File: src/rtl/memory_game_pkg.sv
// Shared types and constants for the 4x4 memory-match game logic.
// Latency: n/a (declarations only).
// Backpressure: n/a.
package memory_game_pkg;

  typedef enum logic [1:0] {
    FIRST  = 2'd0,
    SECOND = 2'd1,
    SHOW   = 2'd2,
    DONE   = 2'd3
  } state_t;

  typedef logic [3:0] cell_t;

  localparam int         NUM_CELLS   = 16;
  localparam cell_t      CELL_HIDDEN = 4'd0;
  localparam logic [3:0] NUM_PAIRS   = 4'd8;

  // Fixed symbol placement, row-major; each symbol id 1..8 appears exactly twice.
  localparam cell_t LAYOUT [NUM_CELLS] = '{
    4'd1, 4'd2, 4'd3, 4'd4,
    4'd5, 4'd6, 4'd7, 4'd8,
    4'd6, 4'd2, 4'd7, 4'd4,
    4'd8, 4'd1, 4'd5, 4'd3
  };

endpackage

File: src/rtl/cursor_ctrl.sv
// Cursor position on the 4x4 board: 2-bit row/column wrap counters.
// Latency: a move pulse sampled at an edge is reflected in block after that edge.
// Backpressure: none; moves are dropped while hold is high, restart wins over moves.
module cursor_ctrl
  import memory_game_pkg::*;
(
  input  logic       clk,
  input  logic       rst_n,
  input  logic       move_right,
  input  logic       move_down,
  input  logic       hold,
  input  logic       restart,
  output logic [3:0] block
);

  logic [1:0] row_q, row_d;
  logic [1:0] col_q, col_d;

  // Next cursor: restart clears, otherwise each axis wraps modulo 4 independently.
  always_comb begin
    row_d = row_q;
    col_d = col_q;
    if (restart) begin
      row_d = 2'd0;
      col_d = 2'd0;
    end else if (!hold) begin
      if (move_down)  row_d = row_q + 2'd1;
      if (move_right) col_d = col_q + 2'd1;
    end
  end

  // Cursor registers.
  always_ff @(posedge clk or negedge rst_n) begin
    if (!rst_n) begin
      row_q <= 2'd0;
      col_q <= 2'd0;
    end else begin
      row_q <= row_d;
      col_q <= col_d;
    end
  end

  assign block = {row_q, col_q};

endmodule

File: src/rtl/memory_board_ctrl.sv
// Memory-match game logic feeding the VGA renderer: cell faces, cursor, reveal/compare/hide.
// Latency: every output is registered; a button pulse sampled at edge t shows after edge t.
// Backpressure: none; selects that are not legal in the current state are dropped.
module memory_board_ctrl
  import memory_game_pkg::*;
#(
  parameter int HOLD_CYCLES = 25_000_000,
  parameter int TMR_W       = 25
) (
  input  logic       VGA_CLK_IN,
  input  logic       rst,
  input  logic       btn_right,
  input  logic       btn_down,
  input  logic       btn_sel,
  output logic [3:0] c1,
  output logic [3:0] c2,
  output logic [3:0] c3,
  output logic [3:0] c4,
  output logic [3:0] c5,
  output logic [3:0] c6,
  output logic [3:0] c7,
  output logic [3:0] c8,
  output logic [3:0] c9,
  output logic [3:0] c10,
  output logic [3:0] c11,
  output logic [3:0] c12,
  output logic [3:0] c13,
  output logic [3:0] c14,
  output logic [3:0] c15,
  output logic [3:0] c16,
  output logic [3:0] block,
  output logic [3:0] pairs_found,
  output logic [7:0] attempts,
  output logic       game_done
);

  state_t           state_q, state_d;
  cell_t            cells_q [NUM_CELLS];
  cell_t            cells_d [NUM_CELLS];
  logic [3:0]       first_idx_q, first_idx_d;
  logic [3:0]       second_idx_q, second_idx_d;
  logic [TMR_W-1:0] timer_q, timer_d;
  logic [3:0]       pairs_q, pairs_d;
  logic [7:0]       attempts_q, attempts_d;
  logic             done_q;
  logic [3:0]       cur;
  logic             restart;

  // A select in DONE restarts the game; the cursor is frozen while DONE.
  assign restart = (state_q == DONE) && btn_sel;

  cursor_ctrl u_cursor (
    .clk        (VGA_CLK_IN),
    .rst_n      (rst),
    .move_right (btn_right),
    .move_down  (btn_down),
    .hold       (state_q == DONE),
    .restart    (restart),
    .block      (cur)
  );

  // Game FSM: selects act on the pre-move cursor (cur is the registered position).
  always_comb begin
    state_d      = state_q;
    cells_d      = cells_q;
    first_idx_d  = first_idx_q;
    second_idx_d = second_idx_q;
    timer_d      = timer_q;
    pairs_d      = pairs_q;
    attempts_d   = attempts_q;
    case (state_q)
      FIRST: begin
        if (btn_sel && cells_q[cur] == CELL_HIDDEN) begin
          cells_d[cur] = LAYOUT[cur];
          first_idx_d  = cur;
          state_d      = SECOND;
        end
      end
      SECOND: begin
        // A hidden cell can never be first_idx, so no explicit same-cell test.
        if (btn_sel && cells_q[cur] == CELL_HIDDEN) begin
          cells_d[cur] = LAYOUT[cur];
          if (attempts_q != 8'hFF) attempts_d = attempts_q + 8'd1;
          if (LAYOUT[cur] == LAYOUT[first_idx_q]) begin
            pairs_d = pairs_q + 4'd1;
            state_d = (pairs_q + 4'd1 == NUM_PAIRS) ? DONE : FIRST;
          end else begin
            timer_d      = TMR_W'(HOLD_CYCLES - 1);
            second_idx_d = cur;
            state_d      = SHOW;
          end
        end
      end
      SHOW: begin
        // Load of HOLD_CYCLES-1 plus the zero cycle gives exactly HOLD_CYCLES face-up cycles.
        if (timer_q == '0) begin
          cells_d[first_idx_q]  = CELL_HIDDEN;
          cells_d[second_idx_q] = CELL_HIDDEN;
          state_d               = FIRST;
        end else begin
          timer_d = timer_q - 1'b1;
        end
      end
      DONE: begin
        if (btn_sel) begin
          for (int i = 0; i < NUM_CELLS; i++) cells_d[i] = CELL_HIDDEN;
          pairs_d    = 4'd0;
          attempts_d = 8'd0;
          state_d    = FIRST;
        end
      end
      default: state_d = FIRST;
    endcase
  end

  // State, board and counter registers.
  always_ff @(posedge VGA_CLK_IN or negedge rst) begin
    if (!rst) begin
      state_q      <= FIRST;
      for (int i = 0; i < NUM_CELLS; i++) cells_q[i] <= CELL_HIDDEN;
      first_idx_q  <= 4'd0;
      second_idx_q <= 4'd0;
      timer_q      <= '0;
      pairs_q      <= 4'd0;
      attempts_q   <= 8'd0;
      done_q       <= 1'b0;
    end else begin
      state_q      <= state_d;
      cells_q      <= cells_d;
      first_idx_q  <= first_idx_d;
      second_idx_q <= second_idx_d;
      timer_q      <= timer_d;
      pairs_q      <= pairs_d;
      attempts_q   <= attempts_d;
      done_q       <= (state_d == DONE);
    end
  end

  assign c1          = cells_q[0];
  assign c2          = cells_q[1];
  assign c3          = cells_q[2];
  assign c4          = cells_q[3];
  assign c5          = cells_q[4];
  assign c6          = cells_q[5];
  assign c7          = cells_q[6];
  assign c8          = cells_q[7];
  assign c9          = cells_q[8];
  assign c10         = cells_q[9];
  assign c11         = cells_q[10];
  assign c12         = cells_q[11];
  assign c13         = cells_q[12];
  assign c14         = cells_q[13];
  assign c15         = cells_q[14];
  assign c16         = cells_q[15];
  assign block       = cur;
  assign pairs_found = pairs_q;
  assign attempts    = attempts_q;
  assign game_done   = done_q;

endmodule

File: config.mk
export PLATFORM = asap7
export DESIGN_NAME = memory_board_ctrl
export DESIGN_NICKNAME = d
export VERILOG_FILES = /design/src/rtl/memory_game_pkg.sv /design/src/rtl/cursor_ctrl.sv /design/src/rtl/memory_board_ctrl.sv
export SDC_FILE = /design/constraint.sdc
export NUM_CORES = 1
export LEC_CHECK = 0
export BUFFER_PORTS_ARGS = -buffer_cell BUFx2_ASAP7_75t_R
export CORE_MARGIN = 1
export CORE_UTILIZATION = 60
export CORNER = TC
export CTS_CLUSTER_SIZE = 40
export DETAILED_ROUTE_END_ITERATION = 7
export PLACE_DENSITY = 0.8
export SLEW_MARGIN = 30
export SYNTH_ARGS = -nofsm -noshare
export SYNTH_HDL_FRONTEND = slang
export SYNTH_HIERARCHICAL = 1
export SYNTH_MINIMUM_KEEP_SIZE = 0
export SYNTH_SLANG_ARGS = --single-unit
File: constraint.sdc
# times in ps, capacitances in fF
create_clock -name VGA_CLK_IN -period 530 [get_ports VGA_CLK_IN]
set_input_delay 159 -clock VGA_CLK_IN [delete_from_list [all_inputs] [get_ports VGA_CLK_IN]]
set_output_delay 159 -clock VGA_CLK_IN [all_outputs]
set_load 3 [all_outputs]
File: asap7_excerpts/config.mk
# Some lines of asap7/config.mk
# The design's config.mk overrides what is set with ?=.
export DONT_USE_CELLS          = *x1p*_ASAP7* *xp*_ASAP7*
export DONT_USE_CELLS          += SDF* ICG*
export IO_PLACER_H             ?= M4
export IO_PLACER_V             ?= M5
export MIN_ROUTING_LAYER       ?= M2
export MIN_CLK_ROUTING_LAYER   ?= M4
export MAX_ROUTING_LAYER       ?= M7
File: asap7_excerpts/tech.lef
# Some lines of asap7/lef/asap7_tech_1x_201209.lef
LAYER M2
  TYPE ROUTING ;
  DIRECTION HORIZONTAL ;
  WIDTH 0.018 ;
  PITCH 0.045 0.036 ;
END M2
LAYER M3
  TYPE ROUTING ;
  DIRECTION VERTICAL ;
  PITCH 0.036 ;
  WIDTH 0.018 ;
END M3
LAYER M4
  TYPE ROUTING ;
  DIRECTION HORIZONTAL ;
  PITCH 0.048 ;
  WIDTH 0.024 ;
END M4
LAYER M5
  TYPE ROUTING ;
  DIRECTION VERTICAL ;
  PITCH 0.048 ;
  WIDTH 0.024 ;
END M5
LAYER M6
  TYPE ROUTING ;
  DIRECTION HORIZONTAL ;
  PITCH 0.064 ;
  WIDTH 0.032 ;
END M6
LAYER M7
  TYPE ROUTING ;
  DIRECTION VERTICAL ;
  PITCH 0.064 ;
  WIDTH 0.032 ;
  TYPE ROUTING ;
  DIRECTION VERTICAL ;
END M7
# Some lines of asap7/lef/asap7sc7p5t_28_R_1x_220121a.lef
SITE asap7sc7p5t
  CLASS CORE ;
  SIZE 0.054 BY 0.270 ;
END asap7sc7p5t
File: asap7_excerpts/setRC.tcl
# Some lines of asap7/setRC.tcl
# Resistance in kohm and capacitance in fF, per um of wire. Final timing uses extracted values instead.
set_layer_rc -layer M2 -resistance 4.62311E-02 -capacitance 1.84542E-01
set_layer_rc -layer M3 -resistance 3.63251E-02 -capacitance 1.53955E-01
set_layer_rc -layer M4 -resistance 2.03083E-02 -capacitance 1.89434E-01
set_layer_rc -layer M5 -resistance 1.93005E-02 -capacitance 1.71593E-01
set_layer_rc -layer M6 -resistance 1.18619E-02 -capacitance 1.76146E-01
set_layer_rc -layer M7 -resistance 1.25311E-02 -capacitance 1.47030E-01
set_wire_rc -signal -resistance 3.23151E-02 -capacitance 1.73323E-01
set_wire_rc -clock -resistance 5.13971E-02 -capacitance 1.44549E-01
File: asap7_excerpts/cells.lib
/* Excerpt of the cell library that the flow read, with its values unchanged. Cells: for some kinds
   of gate, the type with the most total area after synthesis (run 1). Some cells of the worst setup
   path after synthesis (run 1) are included. Delay tables are given for some arcs of that path, cut
   to the rows and columns near its slews and loads. Where several tables fit an arc's edges, the
   slowest sets its delay; tables that set no delay on this path are left out. Units and nominal
   conditions, the same in each file, are given once. Other cells, attributes and tables are
   omitted. */
/* asap7/lib/NLDM/asap7sc7p5t_AO_RVT_TT_nldm_211120.lib.gz */
library (asap7sc7p5t_AO_RVT_TT_nldm_211120) {
  delay_model : table_lookup;
  capacitive_load_unit (1,ff);
  leakage_power_unit : "1pW";
  time_unit : "1ps";
  voltage_unit : "1V";
  input_threshold_pct_fall : 50;
  input_threshold_pct_rise : 50;
  nom_temperature : 25;
  nom_voltage : 0.7;
  output_threshold_pct_fall : 50;
  output_threshold_pct_rise : 50;
  slew_lower_threshold_pct_fall : 10;
  slew_lower_threshold_pct_rise : 10;
  slew_upper_threshold_pct_fall : 90;
  slew_upper_threshold_pct_rise : 90;
  operating_conditions (PVT_0P7V_25C) {
    process : 1;
    temperature : 25;
    voltage : 0.7;
  }
  lu_table_template (delay_template_7x7_x1) {
    variable_1 : input_net_transition;
    variable_2 : total_output_net_capacitance;
  }
  cell (AOI21x1_ASAP7_75t_R) {
    area : 0.11664;
    leakage_power () {
      value : 126.959;
    }
    pin (Y) {
      direction : output;
      function : "(!A1 * !B) + (!A2 * !B)";
      timing () {
        related_pin : "B";
        timing_sense : negative_unate;
        timing_type : combinational;
        when : "(A1 * !A2)";
        cell_fall (delay_template_7x7_x1) {
          index_1 ("10, 20, 40");
          index_2 ("0.36, 0.72, 1.44");
          values ( \
            "7.20458, 8.33107, 10.2108", \
            "9.29622, 10.8268, 13.32", \
            "12.1319, 14.1958, 17.6991" \
          );
        }
      }
    }
    pin (A1) {
      direction : input;
      capacitance : 1.11252;
      rise_capacitance : 1.09883;
      fall_capacitance : 1.11252;
    }
    pin (A2) {
      direction : input;
      capacitance : 0.963289;
      rise_capacitance : 0.963289;
      fall_capacitance : 0.962465;
    }
    pin (B) {
      direction : input;
      capacitance : 1.13437;
      rise_capacitance : 1.13437;
      fall_capacitance : 1.1324;
    }
  }
}
/* asap7/lib/NLDM/asap7sc7p5t_INVBUF_RVT_TT_nldm_220122.lib.gz */
library (asap7sc7p5t_INVBUF_RVT_TT_nldm_211120) {
  lu_table_template (delay_template_7x7_x1) {
    variable_1 : input_net_transition;
    variable_2 : total_output_net_capacitance;
  }
  cell (INVx1_ASAP7_75t_R) {
    area : 0.04374;
    leakage_power () {
      value : 51.1588;
    }
    pin (Y) {
      direction : output;
      function : "!A";
      timing () {
        related_pin : "A";
        timing_sense : negative_unate;
        timing_type : combinational;
        cell_rise (delay_template_7x7_x1) {
          index_1 ("20, 40, 80");
          index_2 ("2.88, 5.76");
          values ( \
            "21.1646, 32.4575", \
            "28.2361, 39.9619", \
            "38.7407, 54.3196" \
          );
        }
      }
    }
    pin (A) {
      direction : input;
      capacitance : 0.619928;
      rise_capacitance : 0.619928;
      fall_capacitance : 0.619647;
    }
  }
}
/* asap7/lib/NLDM/asap7sc7p5t_OA_RVT_TT_nldm_211120.lib.gz */
library (asap7sc7p5t_OA_RVT_TT_nldm_211120) {
  lu_table_template (delay_template_7x7_x1) {
    variable_1 : input_net_transition;
    variable_2 : total_output_net_capacitance;
  }
  cell (OAI22x1_ASAP7_75t_R) {
    area : 0.1458;
    pin (Y) {
      direction : output;
      function : "(!A1 * !A2) + (!B1 * !B2)";
      timing () {
        related_pin : "B1";
        timing_sense : negative_unate;
        timing_type : combinational;
        when : "(A1 * A2 * !B2)";
        cell_rise (delay_template_7x7_x1) {
          index_1 ("10, 20");
          index_2 ("0.72, 1.44");
          values ( \
            "13.4976, 16.3431", \
            "16.0716, 18.9829" \
          );
        }
      }
    }
    pin (A1) {
      direction : input;
      capacitance : 1.07027;
      rise_capacitance : 1.05422;
      fall_capacitance : 1.07027;
    }
    pin (A2) {
      direction : input;
      capacitance : 1.2082;
      rise_capacitance : 1.2082;
      fall_capacitance : 1.20629;
    }
    pin (B1) {
      direction : input;
      capacitance : 0.978748;
      rise_capacitance : 0.977069;
      fall_capacitance : 0.978748;
    }
    pin (B2) {
      direction : input;
      capacitance : 1.12179;
      rise_capacitance : 1.12179;
      fall_capacitance : 1.1063;
    }
  }
}
/* asap7/lib/NLDM/asap7sc7p5t_SEQ_RVT_TT_nldm_220123.lib */
library (asap7sc7p5t_SEQ_RVT_TT_nldm_220123) {
  cell (DFFASRHQNx1_ASAP7_75t_R) {
    area : 0.37908;
    leakage_power () {
      value : 288.555;
    }
    pin (QN) {
      direction : output;
      function : "IQN";
    }
    pin (CLK) {
      direction : input;
      capacitance : 0.462899;
      rise_capacitance : 0.462899;
      fall_capacitance : 0.461096;
    }
    pin (D) {
      direction : input;
      capacitance : 0.561679;
      rise_capacitance : 0.561679;
      fall_capacitance : 0.558755;
    }
    pin (RESETN) {
      direction : input;
      capacitance : 0.73979;
      rise_capacitance : 0.73979;
      fall_capacitance : 0.737324;
    }
    pin (SETN) {
      direction : input;
      capacitance : 1.07945;
      rise_capacitance : 1.07724;
      fall_capacitance : 1.07945;
    }
    ff (IQN,IQNN) {
      clear : "!SETN";
      clocked_on : "CLK";
      next_state : "!D";
      preset : "!RESETN";
    }
  }
}
/* asap7/lib/NLDM/asap7sc7p5t_SIMPLE_RVT_TT_nldm_211120.lib.gz */
library (asap7sc7p5t_SIMPLE_RVT_TT_nldm_211120) {
  lu_table_template (delay_template_7x7_x1) {
    variable_1 : input_net_transition;
    variable_2 : total_output_net_capacitance;
  }
  cell (AND3x1_ASAP7_75t_R) {
    area : 0.08748;
    pin (Y) {
      direction : output;
      function : "(A * B * C)";
      timing () {
        related_pin : "C";
        timing_sense : positive_unate;
        timing_type : combinational;
        cell_rise (delay_template_7x7_x1) {
          index_1 ("10, 20, 40");
          index_2 ("0.72, 1.44");
          values ( \
            "24.2844, 28.0267", \
            "26.0358, 29.7683", \
            "28.9377, 32.7618" \
          );
        }
      }
    }
    pin (A) {
      direction : input;
      capacitance : 0.589755;
      rise_capacitance : 0.589102;
      fall_capacitance : 0.589755;
    }
    pin (B) {
      direction : input;
      capacitance : 0.553015;
      rise_capacitance : 0.553015;
      fall_capacitance : 0.541101;
    }
    pin (C) {
      direction : input;
      capacitance : 0.55229;
      rise_capacitance : 0.55229;
      fall_capacitance : 0.539277;
    }
  }
  cell (NAND2x1_ASAP7_75t_R) {
    area : 0.08748;
    leakage_power () {
      value : 91.2355;
    }
    pin (Y) {
      direction : output;
      function : "(!A) + (!B)";
    }
    pin (A) {
      direction : input;
      capacitance : 0.990183;
      rise_capacitance : 0.990183;
      fall_capacitance : 0.953971;
    }
    pin (B) {
      direction : input;
      capacitance : 0.990331;
      rise_capacitance : 0.988843;
      fall_capacitance : 0.990331;
    }
  }
  cell (NOR2x1_ASAP7_75t_R) {
    area : 0.08748;
    leakage_power () {
      value : 82.0628;
    }
    pin (Y) {
      direction : output;
      function : "(!A * !B)";
      timing () {
        related_pin : "A";
        timing_sense : negative_unate;
        timing_type : combinational;
        cell_rise (delay_template_7x7_x1) {
          index_1 ("20, 40");
          index_2 ("2.88, 5.76, 11.52");
          values ( \
            "22.4117, 33.688, 56.1423", \
            "27.3509, 39.1046, 61.6119" \
          );
        }
      }
    }
    pin (A) {
      direction : input;
      capacitance : 1.00136;
      rise_capacitance : 0.963743;
      fall_capacitance : 1.00136;
    }
    pin (B) {
      direction : input;
      capacitance : 1.01718;
      rise_capacitance : 1.01718;
      fall_capacitance : 1.01471;
    }
  }
  cell (OR5x1_ASAP7_75t_R) {
    area : 0.11664;
    pin (Y) {
      direction : output;
      function : "(A) + (B) + (C) + (D) + (E)";
      timing () {
        related_pin : "D";
        timing_sense : positive_unate;
        timing_type : combinational;
        cell_fall (delay_template_7x7_x1) {
          index_1 ("10, 20");
          index_2 ("2.88, 5.76");
          values ( \
            "57.6235, 69.4994", \
            "59.6515, 71.5095" \
          );
        }
      }
    }
    pin (A) {
      direction : input;
      capacitance : 0.516661;
      rise_capacitance : 0.516661;
      fall_capacitance : 0.515297;
    }
    pin (B) {
      direction : input;
      capacitance : 0.469667;
      rise_capacitance : 0.458156;
      fall_capacitance : 0.469667;
    }
    pin (C) {
      direction : input;
      capacitance : 0.468006;
      rise_capacitance : 0.456165;
      fall_capacitance : 0.468006;
    }
    pin (D) {
      direction : input;
      capacitance : 0.468636;
      rise_capacitance : 0.457041;
      fall_capacitance : 0.468636;
    }
    pin (E) {
      direction : input;
      capacitance : 0.505944;
      rise_capacitance : 0.493509;
      fall_capacitance : 0.505944;
    }
  }
}
## After elaboration in Yosys (flattened, before gate mapping)

Memory sizes are Yosys's and may differ from the RTL's.
Index checks and enable logic that the tools add are counted.

| word-level totals | value |
|---|---|
| flip-flop bits (word level) | 116 |
| logic and storage cells | 126 |
| output and inout port bits | 81 |
| bits of input ports | 5 |
| ROM bits | 128 |
| memories kept | 2 |

| operators by class | value |
|---|---|
| reductions and logical operators | 21 |
| equality and inequality tests | 16 |
| add/subtract/negate cells | 5 |
| multiplexer cells | 43 |
| magnitude comparators | 6 |
| bitwise logic cells | 8 |

Memories:

| name | depth | width | read ports | clocked after Yosys merged registers in | wr ports | line | text |
|---|---|---|---|---|---|---|---|
| (no name shown) | 16 | 4 | 1 | 0 | 0 | memory_board_ctrl.sv:84 | `if (LAYOUT[cur] == LAYOUT[first_idx_q]) begin` |
| (no name shown) | 16 | 4 | 1 | 0 | 0 | memory_board_ctrl.sv:84 |  |

Operator list:

| cell | count |
|---|---|
| $mux 64 | 3 |
| $pmux 64 s3 | 1 |
| $and 64x64->64 | 2 |
| $not 64->64 | 2 |
| $mux 25 | 3 |
| $bwmux 64 | 1 |
| $pmux 25 s2 | 1 |
| $demux 4 s4 | 3 |
| $mux 4 | 12 |
| $logic_not 25->1 | 1 |
| $sub 25x1->25 const B | 1 |
| $mux 2 | 12 |
| $mux 8 | 3 |
| $bmux 4 s4 | 1 |
| $ne 2x2->1 const B | 8 |
| $pmux 8 s2 | 1 |
| $ge 5x5->1 const B | 3 |
| $lt 5x1->1 const B | 3 |
| $not 4->5 | 3 |
| $reduce_and 4->1 | 3 |
| $add 8x1->8 const B | 1 |
| $ne 8x8->1 const B | 1 |
| $pmux 2 s4 | 1 |
| $pmux 4 s2 | 1 |
| 15 further kinds | 28 |

## Longest topological paths before layout

Gate-level depths: netlist (run 1).

| logic depth | value |
|---|---|
| word-level depth | 10 |
| gate-level depth with buffers | 13 |
| mapped depth without buffers | 9 |

## Hierarchy

The synthesis (run 1) kept the hierarchy.

By module, submodules not included:

| module | times used | cells each | seq. area each (um^2) | area each (um^2) |
|---|---|---|---|---|
| memory_board_ctrl | 1 | 760 | 42.457 | 101.506 |
| cursor_ctrl | 1 | 25 | 1.516 | 3.164 |

## Least setup slack after synthesis (run 1)

Ideal clock, no wire load.

| timing path | value |
|---|---|
| kind | register to register |
| start | reg u_cursor.col_q[1] |
| end | reg attempts_q[0] (netlist: attempts[0]) |
| data required time | 504.2 ps |
| stages on the path, launching flop included | 13 |
| path slack | 71.0 ps |
| period minus slack after synthesis | 459.0 ps |
| arrival time | 433.2 ps |
| buffers on the path | 3 |
| setup time | 25.8 ps |
| path through | DFFASRHQNx1 > INVx1 > BUFx6f > BUFx12f > AND3x1 > AOI21x1 > AO32x1 > OR4x1 > OR5x1 > NOR2x1 > BUFx2 > XNOR2x2 > OAI22x1 |

| on the way | value |
|---|---|
| cells in the longest elaborated chain, start to end | 8 |

Ends and longest elaborated chain:

| element | line | text |
|---|---|---|
| from (decl) | cursor_ctrl.sv:17 | `logic [1:0] col_q, col_d;` |
| from (signal assigned) | cursor_ctrl.sv:39 | `col_q <= col_d;` |
| $not 4->5 (not written as such) | memory_board_ctrl.sv:81 | `if (btn_sel && cells_q[cur] == CELL_HIDDEN) begin` |
| $bmux 4 s4 | memory_board_ctrl.sv:81 |  |
| $mux 4 (not written as such) (2 in a row) | memory_board_ctrl.sv:81 |  |
| $logic_not 4->1 | memory_board_ctrl.sv:81 |  |
| $logic_and 1x1->1 | memory_board_ctrl.sv:81 |  |
| $ne 2x2->1 (no line) | - |  |
| $reduce_and 4->1 (no line) | - |  |
| to (signal assigned) | memory_board_ctrl.sv:134 | `attempts_q <= attempts_d;` |
| to (decl) | memory_board_ctrl.sv:44 | `logic [7:0] attempts_q, attempts_d;` |

No other way between the ends. The select of a mux whose other input is x is not followed.
A chain may end at the register's enable or synchronous reset.

## Final worst setup path (run 1)

| timing path | value |
|---|---|
| start | reg u_cursor.col_q[1] |
| end | reg cells_q (netlist bit c2[2]) |

| on the way | value |
|---|---|
| cells in the longest elaborated chain, start to end | 8 |
| elaborated cells between the ends (all ways) | 19 |
| classes of those cells | 2 x order compare; 1 x eq/ne; 10 x mux; 1 x bitwise; 4 x reduce/logical; 1 x memory |

Ends and longest elaborated chain:

| element | line | text |
|---|---|---|
| $not 4->5 (not written as such) * | - |  |
| $ge 5x5->1 (not written as such) (tied with other cells) | memory_board_ctrl.sv:74, memory_board_ctrl.sv:82 |  |
| $logic_and 1x1->1 (not written as such) or $mux 4 (tied branches) | - |  |
| $mux 4 (on tied branches) | - |  |
| $demux 4 s4 or $logic_not 4->1 (tied branches) | - |  |
| $bwmux 64 or $logic_and 1x1->1 (tied branches) | memory_board_ctrl.sv:82, memory_board_ctrl.sv:73, memory_board_ctrl.sv:81 |  |
| $mux 64 or $ne 2x1->1 (tied branches) | - |  |
| $pmux 64 s3 or $reduce_and 3->1 (tied branches) | - |  |
| to (signal assigned) | memory_board_ctrl.sv:129 | `cells_q <= cells_d;` |
| to (decl) | memory_board_ctrl.sv:38 | `cell_t cells_q [NUM_CELLS];` |

Every way passes the cells marked *; elsewhere a longest branch is shown, timed or not. The select of a mux whose other input is x is not followed.

## Use of the excerpt's cells after synthesis (run 1)

Instances and area:

| cell type | count | area (um^2) |
|---|---|---|
| DFFASRHQNx1 | 116 | 43.973 |
| INVx1 | 121 | 5.293 |
| AOI21x1 | 37 | 4.316 |
| NOR2x1 | 49 | 4.287 |
| NAND2x1 | 47 | 4.112 |
| AND3x1 | 44 | 3.849 |
| OAI22x1 | 10 | 1.458 |
| OR5x1 | 1 | 0.117 |
| other types (34) | 360 | 37.266 |
| all cells | 785 | 104.670 |

## Worst setup path after synthesis (run 1), arc by arc

Ideal clock, no wire load.

| start of the path | value |
|---|---|
| kind | register to register |
| launch clock arrival | 0.0 ps |

Arcs:

| cell type | arc | edge in and out | input transition (ps) | fanout | output load (fF) | arc delay (ps) |
|---|---|---|---|---|---|---|
| DFFASRHQNx1 | CLK -> QN | rise -> fall | 0.0 | 3 | 2.14 | 60.8 |
| INVx1 | A -> Y | fall -> rise | 32.8 | 2 | 4.20 | 31.0 |
| BUFx6f | A -> Y | rise -> rise | 42.7 | 8 | 8.69 | 29.8 |
| BUFx12f | A -> Y | rise -> rise | 17.9 | 10 | 7.25 | 20.2 |
| AND3x1 | C -> Y | rise -> rise | 10.7 | 1 | 1.13 | 26.6 |
| AOI21x1 | B -> Y | rise -> fall | 16.7 | 1 | 0.46 | 9.0 |
| AO32x1 | A3 -> Y | fall -> fall | 14.0 | 1 | 0.57 | 31.6 |
| OR4x1 | D -> Y | fall -> fall | 10.9 | 1 | 0.47 | 36.4 |
| OR5x1 | D -> Y | fall -> fall | 12.2 | 4 | 3.28 | 59.7 |
| NOR2x1 | A -> Y | fall -> rise | 34.1 | 9 | 5.34 | 35.8 |
| BUFx2 | A -> Y | rise -> rise | 51.8 | 10 | 6.06 | 39.9 |
| XNOR2x2 | B -> Y | rise -> fall | 31.0 | 1 | 0.98 | 39.2 |
| OAI22x1 | B1 -> Y | fall -> rise | 10.8 | 1 | 0.56 | 13.1 |

| at the end point | value |
|---|---|
| arrival time | 433.2 ps |
| data required time | 504.2 ps |
| path slack | 71.0 ps |

==> results of run 1 <==
cells in the final DEF (no fill, tap or decap), drive strengths merged, types with 13 or more instances in the layout:
master	n
AND2	37
AND3	47
DFFASRHQN	116
AOI21	37
AND4	13
TIEHI	116
OA211	31
OR3	45
OAI21	22
AO21	47
OA21	40
NOR2	58
NAND2	47
BUF	127
INV	133
flip-flops by register name, indices dropped and copies added (netlist names), 4 cells and up:
register	flops
attempts	8
c8	4
c7	4
c16	4
c9	4
c15	4
c13	4
c4	4
c10	4
c12	4
c1	4
second_idx_q	4
first_idx_q	4
pairs_found	4
c14	4
c2	4
c6	4
timer_q	25
c3	4
c5	4
c11	4
cell type report:
type / instances / area [sq um] / area share
Clock buffer: 25 / 4.75 / 0.0389
Clock inverter: 6 / 0.467 / 0.00382
Inverter: 127 / 5.70 / 0.0467
Multi-Input combinational cell: 500 / 51.5 / 0.421
Sequential cell: 116 / 44.0 / 0.360
Tap cell: 96 / 2.80 / 0.0229
Tie cell: 116 / 5.07 / 0.0416
Timing Repair Buffer: 102 / 7.87 / 0.0645
per-stage QoR:
step	instances	hold slack [ps]
global placement	1057	55.3
CTS	1088	55.5
finish	1088	55.1
detailed placement	1057	55.8
global route	1088	57.8
floorplan	899	53.6
layer usage:
layer,track usage,part of all wire,vias to the layer above,wire length (microns)
M1,-,-,2932,-
M2,0.289,0.35,4404,786
M3,0.243,0.50,590,1130
M4,0.0350,0.13,61,283
M5,0.0227,0.018,2,40
M6,0,0.00089,0,2
M7,0,0,-,0
path summary, 6_finish.rpt:
check                                         startpoint                 end  depth (start not counted)
min in group asynchronous                            rst  c11[3]$_DFFE_PN0P_                          1
max in group asynchronous                            rst  c16[1]$_DFFE_PN0P_                          2
setup / recovery           u_cursor/col_q[1]$_DFFE_PN0P_   c2[2]$_DFFE_PN0P_                         11
hold reg to reg                       c10[0]$_DFFE_PN0P_  c10[0]$_DFFE_PN0P_                          1
setup reg to reg           u_cursor/col_q[1]$_DFFE_PN0P_   c2[2]$_DFFE_PN0P_                         11
hold / removal                        c10[0]$_DFFE_PN0P_  c10[0]$_DFFE_PN0P_                          1
worst max-delay path, stage by stage (launching register included):
cell and delay (ps):
DFFASRHQNx1 68, INVx1 44, BUFx3 38, AND3x1 31
AOI21x1 10, AO32x1 34, OR4x1 39, OR5x1 75
BUFx3 38, AO21x1 51, AOI211x1 47, NOR2x1 19
report_power, final:
group	total, mW	internal [mW]	leakage [nW]	switching, mW
Sequential	0.458	0.340	18.6	0.118
Clock	0.294	0.186	7.49	0.107
Combinational	0.907	0.382	66.5	0.525
logic make-up after synthesis:
family,synth area share
DFF,0.420
xor gates and xnor gates,0.0107
buffers and inverters,0.0875
AOI/OAI and AO/OA,0.236
other,0.000836
and+or+nand+nor,0.245
==> flow_metrics.py, run 1 <==
metrics = {
    "clock_tree": {
        "ctsHoldBuffers": 0,
        "post-cts-setup-buffers": 0,
        "clock-sinks": 116,
        "cts_tree": "done",
        "clkTransAtPathRegs_ps": 14,
        "root_buffer": "BUFx4",
        "clk_latency_ps": 83,
        "cts_made_buffers": 17,
        "cts_max_path_buffers": 2,
        "htreeDepth": 4,
        "cts_resized": 0,
    },
    "cells_and_area": {
        "final_core_util": 0.715,
        "n_antenna_cell": 0,
        "drive_gt1_frac": 0.286,
        "final_area_sq_um": 122,
        "fillers": 960,
        "syn_to_final_growth_pct": 16.6,
        "fin_nets": 985,
    },
    "power_and_ir_drop": {
        "p_leak_nw": 92.6,
        "irDropWorstVdd_mv": 4.12,
        "power_per_cell_area_nw_per_um2": 13600,
        "p_total_mw": 1.66,
    },
    "run": {
        "cap_violations": 0,
    },
    "logic_synthesis": {
        "async_reset_ff_frac": 1.00,
        "syn-cell-area_sq_um": 105,
        "synth_most_common_cell": "INVx1",
        "synth.top_cell.area_share": 0.420,
        "synth_commonest_cells": "INVx1, DFFASRHQNx1, NOR2x1, NAND2x1",
        "synth_area_leaders": "DFFASRHQNx1, INVx1, AOI21x1",
        "syn_area_per_cell_sq_um": 0.133,
        "ys.flop_type": "DFFASRHQNx1",
        "yosys.cell_types.count": 42,
        "synthCells": 785,
        "ys_warn_count": 33,
        "ys_seq_area_frac": 0.420,
        "synth_seq_cells": 116,
        "synth.largest_area_cell": "DFFASRHQNx1",
    },
    "place": {
        "pre_cts_slack_ps": 33.0,
        "portBuffers": 85,
        "dp_hpwl_microns": 1670,
        "gp_congestion": 0.593,
        "placedInstanceArea_sq_um": 117,
    },
    "routing": {
        "drtIter0Drc": 297,
        "avgViaCountPerCell": 7.34,
        "first_pass_iters": 4,
        "wl_microns": 2250,
        "drc": 0,
        "wire_per_inst_microns": 2.06,
        "via_count": 7989,
        "ant_nets": 0,
    },
    "worst_setup_path": {
        "endpoint_kind": "register",
        "rrSetupSlack_ps": 23,
        "path_max_fanout": 11,
        "worst-setup-path-type": "register to register",
        "cp_data_required_time_ps": 604,
        "critPathArrivalTime_ps": 582,
        "cp-start-kind": "register",
    },
    "global_routing": {
        "grt_pass1_vias": 6976,
        "grt_usage": 0.120,
        "grt_first_pass_wirelength_microns": 3580,
        "grt-ovfl-total": 0,
        "grt_max_degree": 83,
    },
    "die": {
        "core_area_sq_um": 171,
        "dieArea_sq_um": 231,
        "io_pins": 86,
        "fp.dieW_microns": 15.2,
        "rows": 48,
        "start_util": 0.613,
        "dieHeight_microns": 15.2,
    },
    "sta": {
        "relSlewSlack": 0.293,
        "skew_ps": 5.39,
        "period_needed_ps": 507,
        "max_freq_mhz": 1970,
        "tns_ps": 0,
        "hold_violations": 0,
        "fin_ws_ps": 22.8,
        "worstMarginPinSlew_ps": 226,
        "fin_crit_sh": 0.957,
        "finalSetupViolations": 0,
        "slew_viol_final": 0,
        "rsz0062_at_grt": "no",
    },
    "outcome": {
        "outcome": "finished clean",
    },
    "worst_hold_path": {
        "hold_path.class": "register to register",
    },
}
No activity file was read; power rests on OpenSTA's default activity.
==> run 2: changes to the inputs <==
--- a/config.mk
+++ b/config.mk
@@ -7,11 +7,10 @@
 export LEC_CHECK = 0
 export BUFFER_PORTS_ARGS = -buffer_cell BUFx2_ASAP7_75t_R
 export CORE_MARGIN = 1
-export CORE_UTILIZATION = 60
+export CORE_UTILIZATION = 32
 export CORNER = TC
 export CTS_CLUSTER_SIZE = 40
 export DETAILED_ROUTE_END_ITERATION = 7
-export PLACE_DENSITY = 0.8
 export SLEW_MARGIN = 30
 export SYNTH_ARGS = -nofsm -noshare
 export SYNTH_HDL_FRONTEND = slang
==> run 2 against run 1 <==
Compared with the run above:
- routed wire length increased by 9.9%
- largest power group unchanged
- die area increased by 74%
- critical endpoint is now pairs_found[2]$_DFFE_PN0P_
- register-to-register slack improved by 15 ps
- sequential share of layout area decreased by 0.24 points
==> flow_metrics.py, run 2 (synthesized netlist as in run 1, its figures left out) <==
metrics = {
    "worst_setup_path": {
        "reg2reg_depth": 11,
        "worstReg2RegEnd": "pairs_found[2]$_DFFE_PN0P_",
        "cp-start-kind": "register",
        "critPathArrivalTime_ps": 555,
        "rr_startpoint": "u_cursor/col_q[1]$_DFFE_PN0P_",
        "worst-setup-path-type": "register to register",
        "cp_data_required_time_ps": 593,
        "rrSetupSlack_ps": 38,
        "endpoint_kind": "register",
        "path_max_fanout": 18,
    },
    "cells_and_area": {
        "drive_gt1_frac": 0.286,
        "syn_to_final_growth_pct": 17.4,
        "largest_reg_flops": 25,
        "seq_area_sq_um": 44.0,
        "fillers": 1576,
        "final_cells": 1123,
        "mostFrequentLayoutCell": "INVx1",
        "multiInputGateArea_sq_um": 51.5,
        "final_cell_mix": "INVx1, DFFASRHQNx1, TIEHIx1",
        "n_antenna_cell": 0,
        "fin_nets": 984,
        "top_register": "timer_q",
    },
    "routing": {
        "routed-wl-m3_microns": 1220,
        "ant_nets": 0,
        "drtIter0Drc": 237,
        "wl_microns": 2470,
        "wl_m4_microns": 188,
        "wire_per_inst_microns": 2.20,
        "highest_layer": "M5",
        "via_count": 7881,
        "wl_m2_microns": 1010,
        "drc": 0,
        "avgViaCountPerCell": 7.02,
        "first_pass_iters": 4,
    },
    "place": {
        "portBuffers": 85,
        "gp_congestion": 0.583,
        "dp.cells": 1092,
        "dp_hpwl_microns": 1870,
    },
    "die": {
        "dieArea_sq_um": 403,
        "start_util": 0.326,
        "core_area_sq_um": 321,
        "io_pins": 86,
        "fp.dieW_microns": 20.1,
        "dieHeight_microns": 20.1,
        "rows": 66,
    },
    "sta": {
        "slew_viol_final": 0,
        "hold_violations": 0,
        "period_needed_ps": 492,
        "max_freq_mhz": 2030,
        "tns_ps": 0,
        "worstMarginPinSlew_ps": 174,
        "rsz0062_at_grt": "no",
        "fin_crit_sh": 0.929,
        "finalSetupViolations": 0,
        "skew_ps": 6.61,
        "relSlewSlack": 0.455,
    },
    "clock_tree": {
        "root_buffer": "BUFx4",
        "cts_made_buffers": 17,
        "clk_latency_ps": 84,
        "clock-sinks": 116,
        "clkTransAtPathRegs_ps": 14,
        "cts_resized": 0,
        "post-cts-setup-buffers": 0,
        "htreeDepth": 4,
        "cts_tree": "done",
        "ctsHoldBuffers": 0,
        "cts_max_path_buffers": 2,
    },
    "power_and_ir_drop": {
        "irDropWorstVdd_mv": 3.38,
        "cellInternalPower_mw": 0.897,
        "p_clk_frac": 0.174,
        "power_frac_comb": 0.551,
        "p_sw_frac": 0.457,
        "switchingPower_mw": 0.757,
        "p_seq_frac": 0.275,
        "power_per_cell_area_nw_per_um2": 13500,
        "p_leak_nw": 92.2,
    },
    "global_routing": {
        "grt_first_pass_wirelength_microns": 3860,
        "grt-ovfl-total": 0,
        "grt_max_degree": 55,
        "grt_pass1_vias": 7022,
        "grt_usage": 0.0745,
    },
    "worst_hold_path": {
        "hold_path.class": "register to register",
        "hold_start": "c1[2]$_DFFE_PN0P_",
        "min_path_cells": 1,
        "hold_end": "c1[2]$_DFFE_PN0P_",
    },
    "outcome": {
        "outcome": "finished clean",
    },
    "run": {
        "cap_violations": 0,
    },
}
## run 2: cell types whose count changed in the layout (fill, tap and decap cells not counted), sizes merged
cell / change
INV: +1
BUF: -2
## run 2: worst max-delay path by stage
| stage | startpoint | endpoint | slack (ps) | cells past startpoint |
|---|---|---|---|---|
| after global routing | u_cursor/col_q[1]$_DFFE_PN0P_ | pairs_found[2]$_DFFE_PN0P_ | 23 | 11 |
| after floorplan | u_cursor/col_q[1]$_DFFE_PN0P_ | attempts[0]$_DFFE_PN0P_ | 71 | 12 |
| after detailed placement | u_cursor/col_q[1]$_DFFE_PN0P_ | pairs_found[2]$_DFFE_PN0P_ | 50 | 11 |
| after global placement | u_cursor/col_q[1]$_DFFE_PN0P_ | pairs_found[2]$_DFFE_PN0P_ | 52 | 11 |
| after CTS | u_cursor/col_q[1]$_DFFE_PN0P_ | pairs_found[2]$_DFFE_PN0P_ | 44 | 11 |
| final | u_cursor/col_q[1]$_DFFE_PN0P_ | pairs_found[2]$_DFFE_PN0P_ | 38 | 11 |
## run 2: metrics by stage
step	power, mW	setup slack, ps	cell area, sq um	hold WS (ps)	util
final	1.65	37.7	123	54.7	0.382
after global routing	1.72	23.2	123	57.9	0.382
after CTS	1.66	44.0	123	55.6	0.382
after detailed placement	1.37	49.9	118	55.9	0.367
after global placement	1.37	52.5	118	55.5	0.367
after floorplan	1.22	71.0	110	53.6	-
## run 2: power groups by stage
stage | registers, mW | logic [mW] | clock network, mW
after floorplan | 0.425 | 0.791 | 0
after global placement | 0.460 | 0.905 | 0
after detailed placement | 0.461 | 0.909 | 0
after CTS | 0.456 | 0.912 | 0.290
after global routing | 0.465 | 0.956 | 0.299
final | 0.455 | 0.911 | 0.287
## run 2: layout make-up
cell class | instances | area share
inverters | 127 | 0.0464
multi-input cells | 500 | 0.419
well taps | 132 | 0.0313
flip-flops and latches | 116 | 0.358
tie cells | 116 | 0.0413
clock inverters | 7 | 0.00427
repair buffers | 101 | 0.0638
clock buffers | 24 | 0.0364
## run 2: worst max-delay path, stage by stage (launching register included)
cell and delay, ps:
DFFASRHQNx1 67, INVx1 48, BUFx6f 40, NAND2x1 16, BUFx3 30, AO21x1 25
OA211x2 36, XNOR2x2 27, OR4x1 67, INVx1 42, AND5x1 47, AO21x1 17
## run 2: per-layer routing
metal | vias up | GRT usage
M1 | 2930 | -
M2 | 4453 | 0.182
M3 | 439 | 0.148
M4 | 59 | 0.0204
M5 | 0 | 0.0126
M6 | 0 | 0
M7 | - | 0
==> run 3: changes to the inputs <==
--- a/config.mk
+++ b/config.mk
@@ -11,6 +11,7 @@
 export CORNER = TC
 export CTS_CLUSTER_SIZE = 40
 export DETAILED_ROUTE_END_ITERATION = 7
+export PLACE_DENSITY = 0.55
 export SLEW_MARGIN = 30
 export SYNTH_ARGS = -nofsm -noshare
 export SYNTH_HDL_FRONTEND = slang
==> run 3 against run 2 <==
Compared with the run above:
- worst setup slack better by 2.7 ps
- power about the same
- clock skew down 0.47 ps
- global-route usage up 0.17 points
- via count up 0.72%
==> flow_metrics.py, run 3 (synthesized netlist as in run 1, its figures left out) <==
metrics = {
    "die": {
        "fp.dieW_microns": 20.1,
        "core_area_sq_um": 321,
        "io_pins": 86,
        "rows": 66,
        "dieArea_sq_um": 403,
        "dieHeight_microns": 20.1,
        "start_util": 0.326,
    },
    "global_routing": {
        "grt_pass1_vias": 7079,
        "grt_first_pass_wirelength_microns": 3910,
        "grt_max_degree": 117,
        "grt_usage": 0.0762,
        "grt-ovfl-total": 0,
    },
    "worst_hold_path": {
        "min_path_cells": 1,
        "hold_start": "c10[3]$_DFFE_PN0P_",
        "hold_end": "c10[3]$_DFFE_PN0P_",
        "hold_path.class": "register to register",
    },
    "power_and_ir_drop": {
        "power_per_cell_area_nw_per_um2": 13400,
        "cellInternalPower_mw": 0.877,
        "switchingPower_mw": 0.777,
        "power_frac_comb": 0.554,
        "p_leak_nw": 92.6,
        "p_clk_frac": 0.170,
        "p_seq_frac": 0.275,
        "p_sw_frac": 0.470,
        "irDropWorstVdd_mv": 3.39,
    },
    "place": {
        "portBuffers": 85,
        "gp_congestion": 0.571,
        "placedInstanceArea_sq_um": 118,
        "dp_hpwl_microns": 1850,
    },
    "worst_setup_path": {
        "critPathTopFamily": "simple AND/OR/NAND/NOR gates",
        "rrSetupSlack_ps": 40,
        "cp-start-kind": "register",
        "worstReg2RegEnd": "attempts[0]$_DFFE_PN0P_",
        "path_common_cell": "BUFx3",
        "reg2reg_depth": 11,
        "cp_cell_sequence": "INVx1 > BUFx3 > AND3x1 > AOI21x1 > AO32x1 > OR4x1 > OR5x1 > NOR2x1 > BUFx3 > XNOR2x2 > OAI22x1",
        "cp_data_required_time_ps": 589,
        "worst-path-stages": 11,
        "worst-path-buf-inv": 3,
        "path_max_fanout": 26,
        "slowest_stage": "DFFASRHQNx1",
        "endpoint_kind": "register",
        "max_stage_delay_ps": 67,
        "critPathArrivalTime_ps": 548,
        "worst-setup-path-type": "register to register",
        "rr_startpoint": "u_cursor/col_q[1]$_DFFE_PN0P_",
    },
    "clock_tree": {
        "clk_latency_ps": 85,
        "ctsHoldBuffers": 0,
        "clock-sinks": 116,
        "post-cts-setup-buffers": 0,
        "htreeDepth": 4,
        "cts_tree": "done",
        "cts_max_path_buffers": 2,
        "cts_resized": 0,
        "clkTransAtPathRegs_ps": 15,
        "cts_made_buffers": 17,
        "root_buffer": "BUFx4",
    },
    "sta": {
        "period_needed_ps": 490,
        "max_freq_mhz": 2040,
        "rsz0062_at_grt": "no",
        "fin_crit_sh": 0.924,
        "slew_viol_final": 0,
        "hold_violations": 0,
        "skew_ps": 6.14,
        "worstMarginPinSlew_ps": 142,
        "tns_ps": 0,
        "relSlewSlack": 0.555,
        "finalSetupViolations": 0,
    },
    "routing": {
        "avgViaCountPerCell": 7.05,
        "ant_nets": 0,
        "wl_microns": 2530,
        "drtIter0Drc": 202,
        "drc": 0,
        "via_count": 7938,
        "first_pass_iters": 3,
        "wire_per_inst_microns": 2.25,
    },
    "cells_and_area": {
        "n_antenna_cell": 0,
        "final_cell_mix": "INVx1, DFFASRHQNx1, TIEHIx1",
        "top_register": "timer_q",
        "drive_gt1_frac": 0.288,
        "largest_reg_flops": 25,
        "fin_nets": 986,
        "syn_to_final_growth_pct": 17.7,
        "mostFrequentLayoutCell": "INVx1",
        "final_area_sq_um": 123,
    },
    "run": {
        "cap_violations": 0,
    },
    "outcome": {
        "outcome": "finished clean",
    },
}
[run 3: cell count changes in the layout (fill, tap and decap cells not counted), sizes merged]
cell	change
INV	+6
BUF	-3
[run 3: worst max path at each step]
stage	endpoint	startpoint
after floorplan	attempts[0]$_DFFE_PN0P_	u_cursor/col_q[1]$_DFFE_PN0P_
after global placement	attempts[0]$_DFFE_PN0P_	u_cursor/col_q[1]$_DFFE_PN0P_
after detailed placement	c7[1]$_DFFE_PN0P_	u_cursor/col_q[1]$_DFFE_PN0P_
after CTS	attempts[0]$_DFFE_PN0P_	u_cursor/col_q[1]$_DFFE_PN0P_
after global routing	attempts[0]$_DFFE_PN0P_	u_cursor/col_q[1]$_DFFE_PN0P_
final	attempts[0]$_DFFE_PN0P_	u_cursor/col_q[1]$_DFFE_PN0P_
[run 3: worst reg2reg max path, stage by stage (launching register included)]
cell         delay, ps
DFFASRHQNx1         67
INVx1               29
BUFx3               50
AND3x1              42
AOI21x1             11
AO32x1              35
OR4x1               39
OR5x1               55
NOR2x1              38
BUFx3               46
XNOR2x2             41
OAI22x1             13
[run 3: routing by layer]
| layer | GRT usage | share of wire | wire length [microns] |
|---|---|---|---|
| M7 | 0 | 0 | 0 |
| M6 | 0 | 0 | 0 |
| M5 | 0.0126 | 0.015 | 39 |
| M4 | 0.0190 | 0.073 | 186 |
| M3 | 0.150 | 0.49 | 1230 |
| M2 | 0.190 | 0.43 | 1080 |
[run 3: per-stage QoR]
| step | power, mW | instances | utilization | hold WS (ps) | setup WS (ps) |
|---|---|---|---|---|---|
| floorplan | 1.22 | 899 | - | 53.6 | 71.0 |
| global placement | 1.37 | 1093 | 0.367 | 55.5 | 56.2 |
| detailed placement | 1.38 | 1093 | 0.367 | 56.1 | 49.0 |
| CTS | 1.66 | 1125 | 0.382 | 55.7 | 45.6 |
| global route | 1.72 | 1126 | 0.383 | 57.6 | 28.7 |
| finish | 1.65 | 1126 | 0.383 | 54.9 | 40.4 |
[run 3: final cells by class]
type                    count  area [sq um]
fillers                  1669           198
multi-input cells         500          51.5
flip-flops and latches    116          44.0
repair buffers            103          8.25
inverters                 127          5.70
tie cells                 116          5.07
well taps                 132          3.85
clock buffers              19          3.65
clock inverters            13          1.24
[run 3: power by group through the flow]
stage	sequential, mW	clock (mW)	combinational [mW]
3_5_place_dp	0.461	0	0.915
3_3_place_gp	0.461	0	0.911
6_report	0.456	0.282	0.917
4_1_cts	0.456	0.285	0.918
2_1_floorplan	0.425	0	0.791
5_1_grt	0.464	0.295	0.961
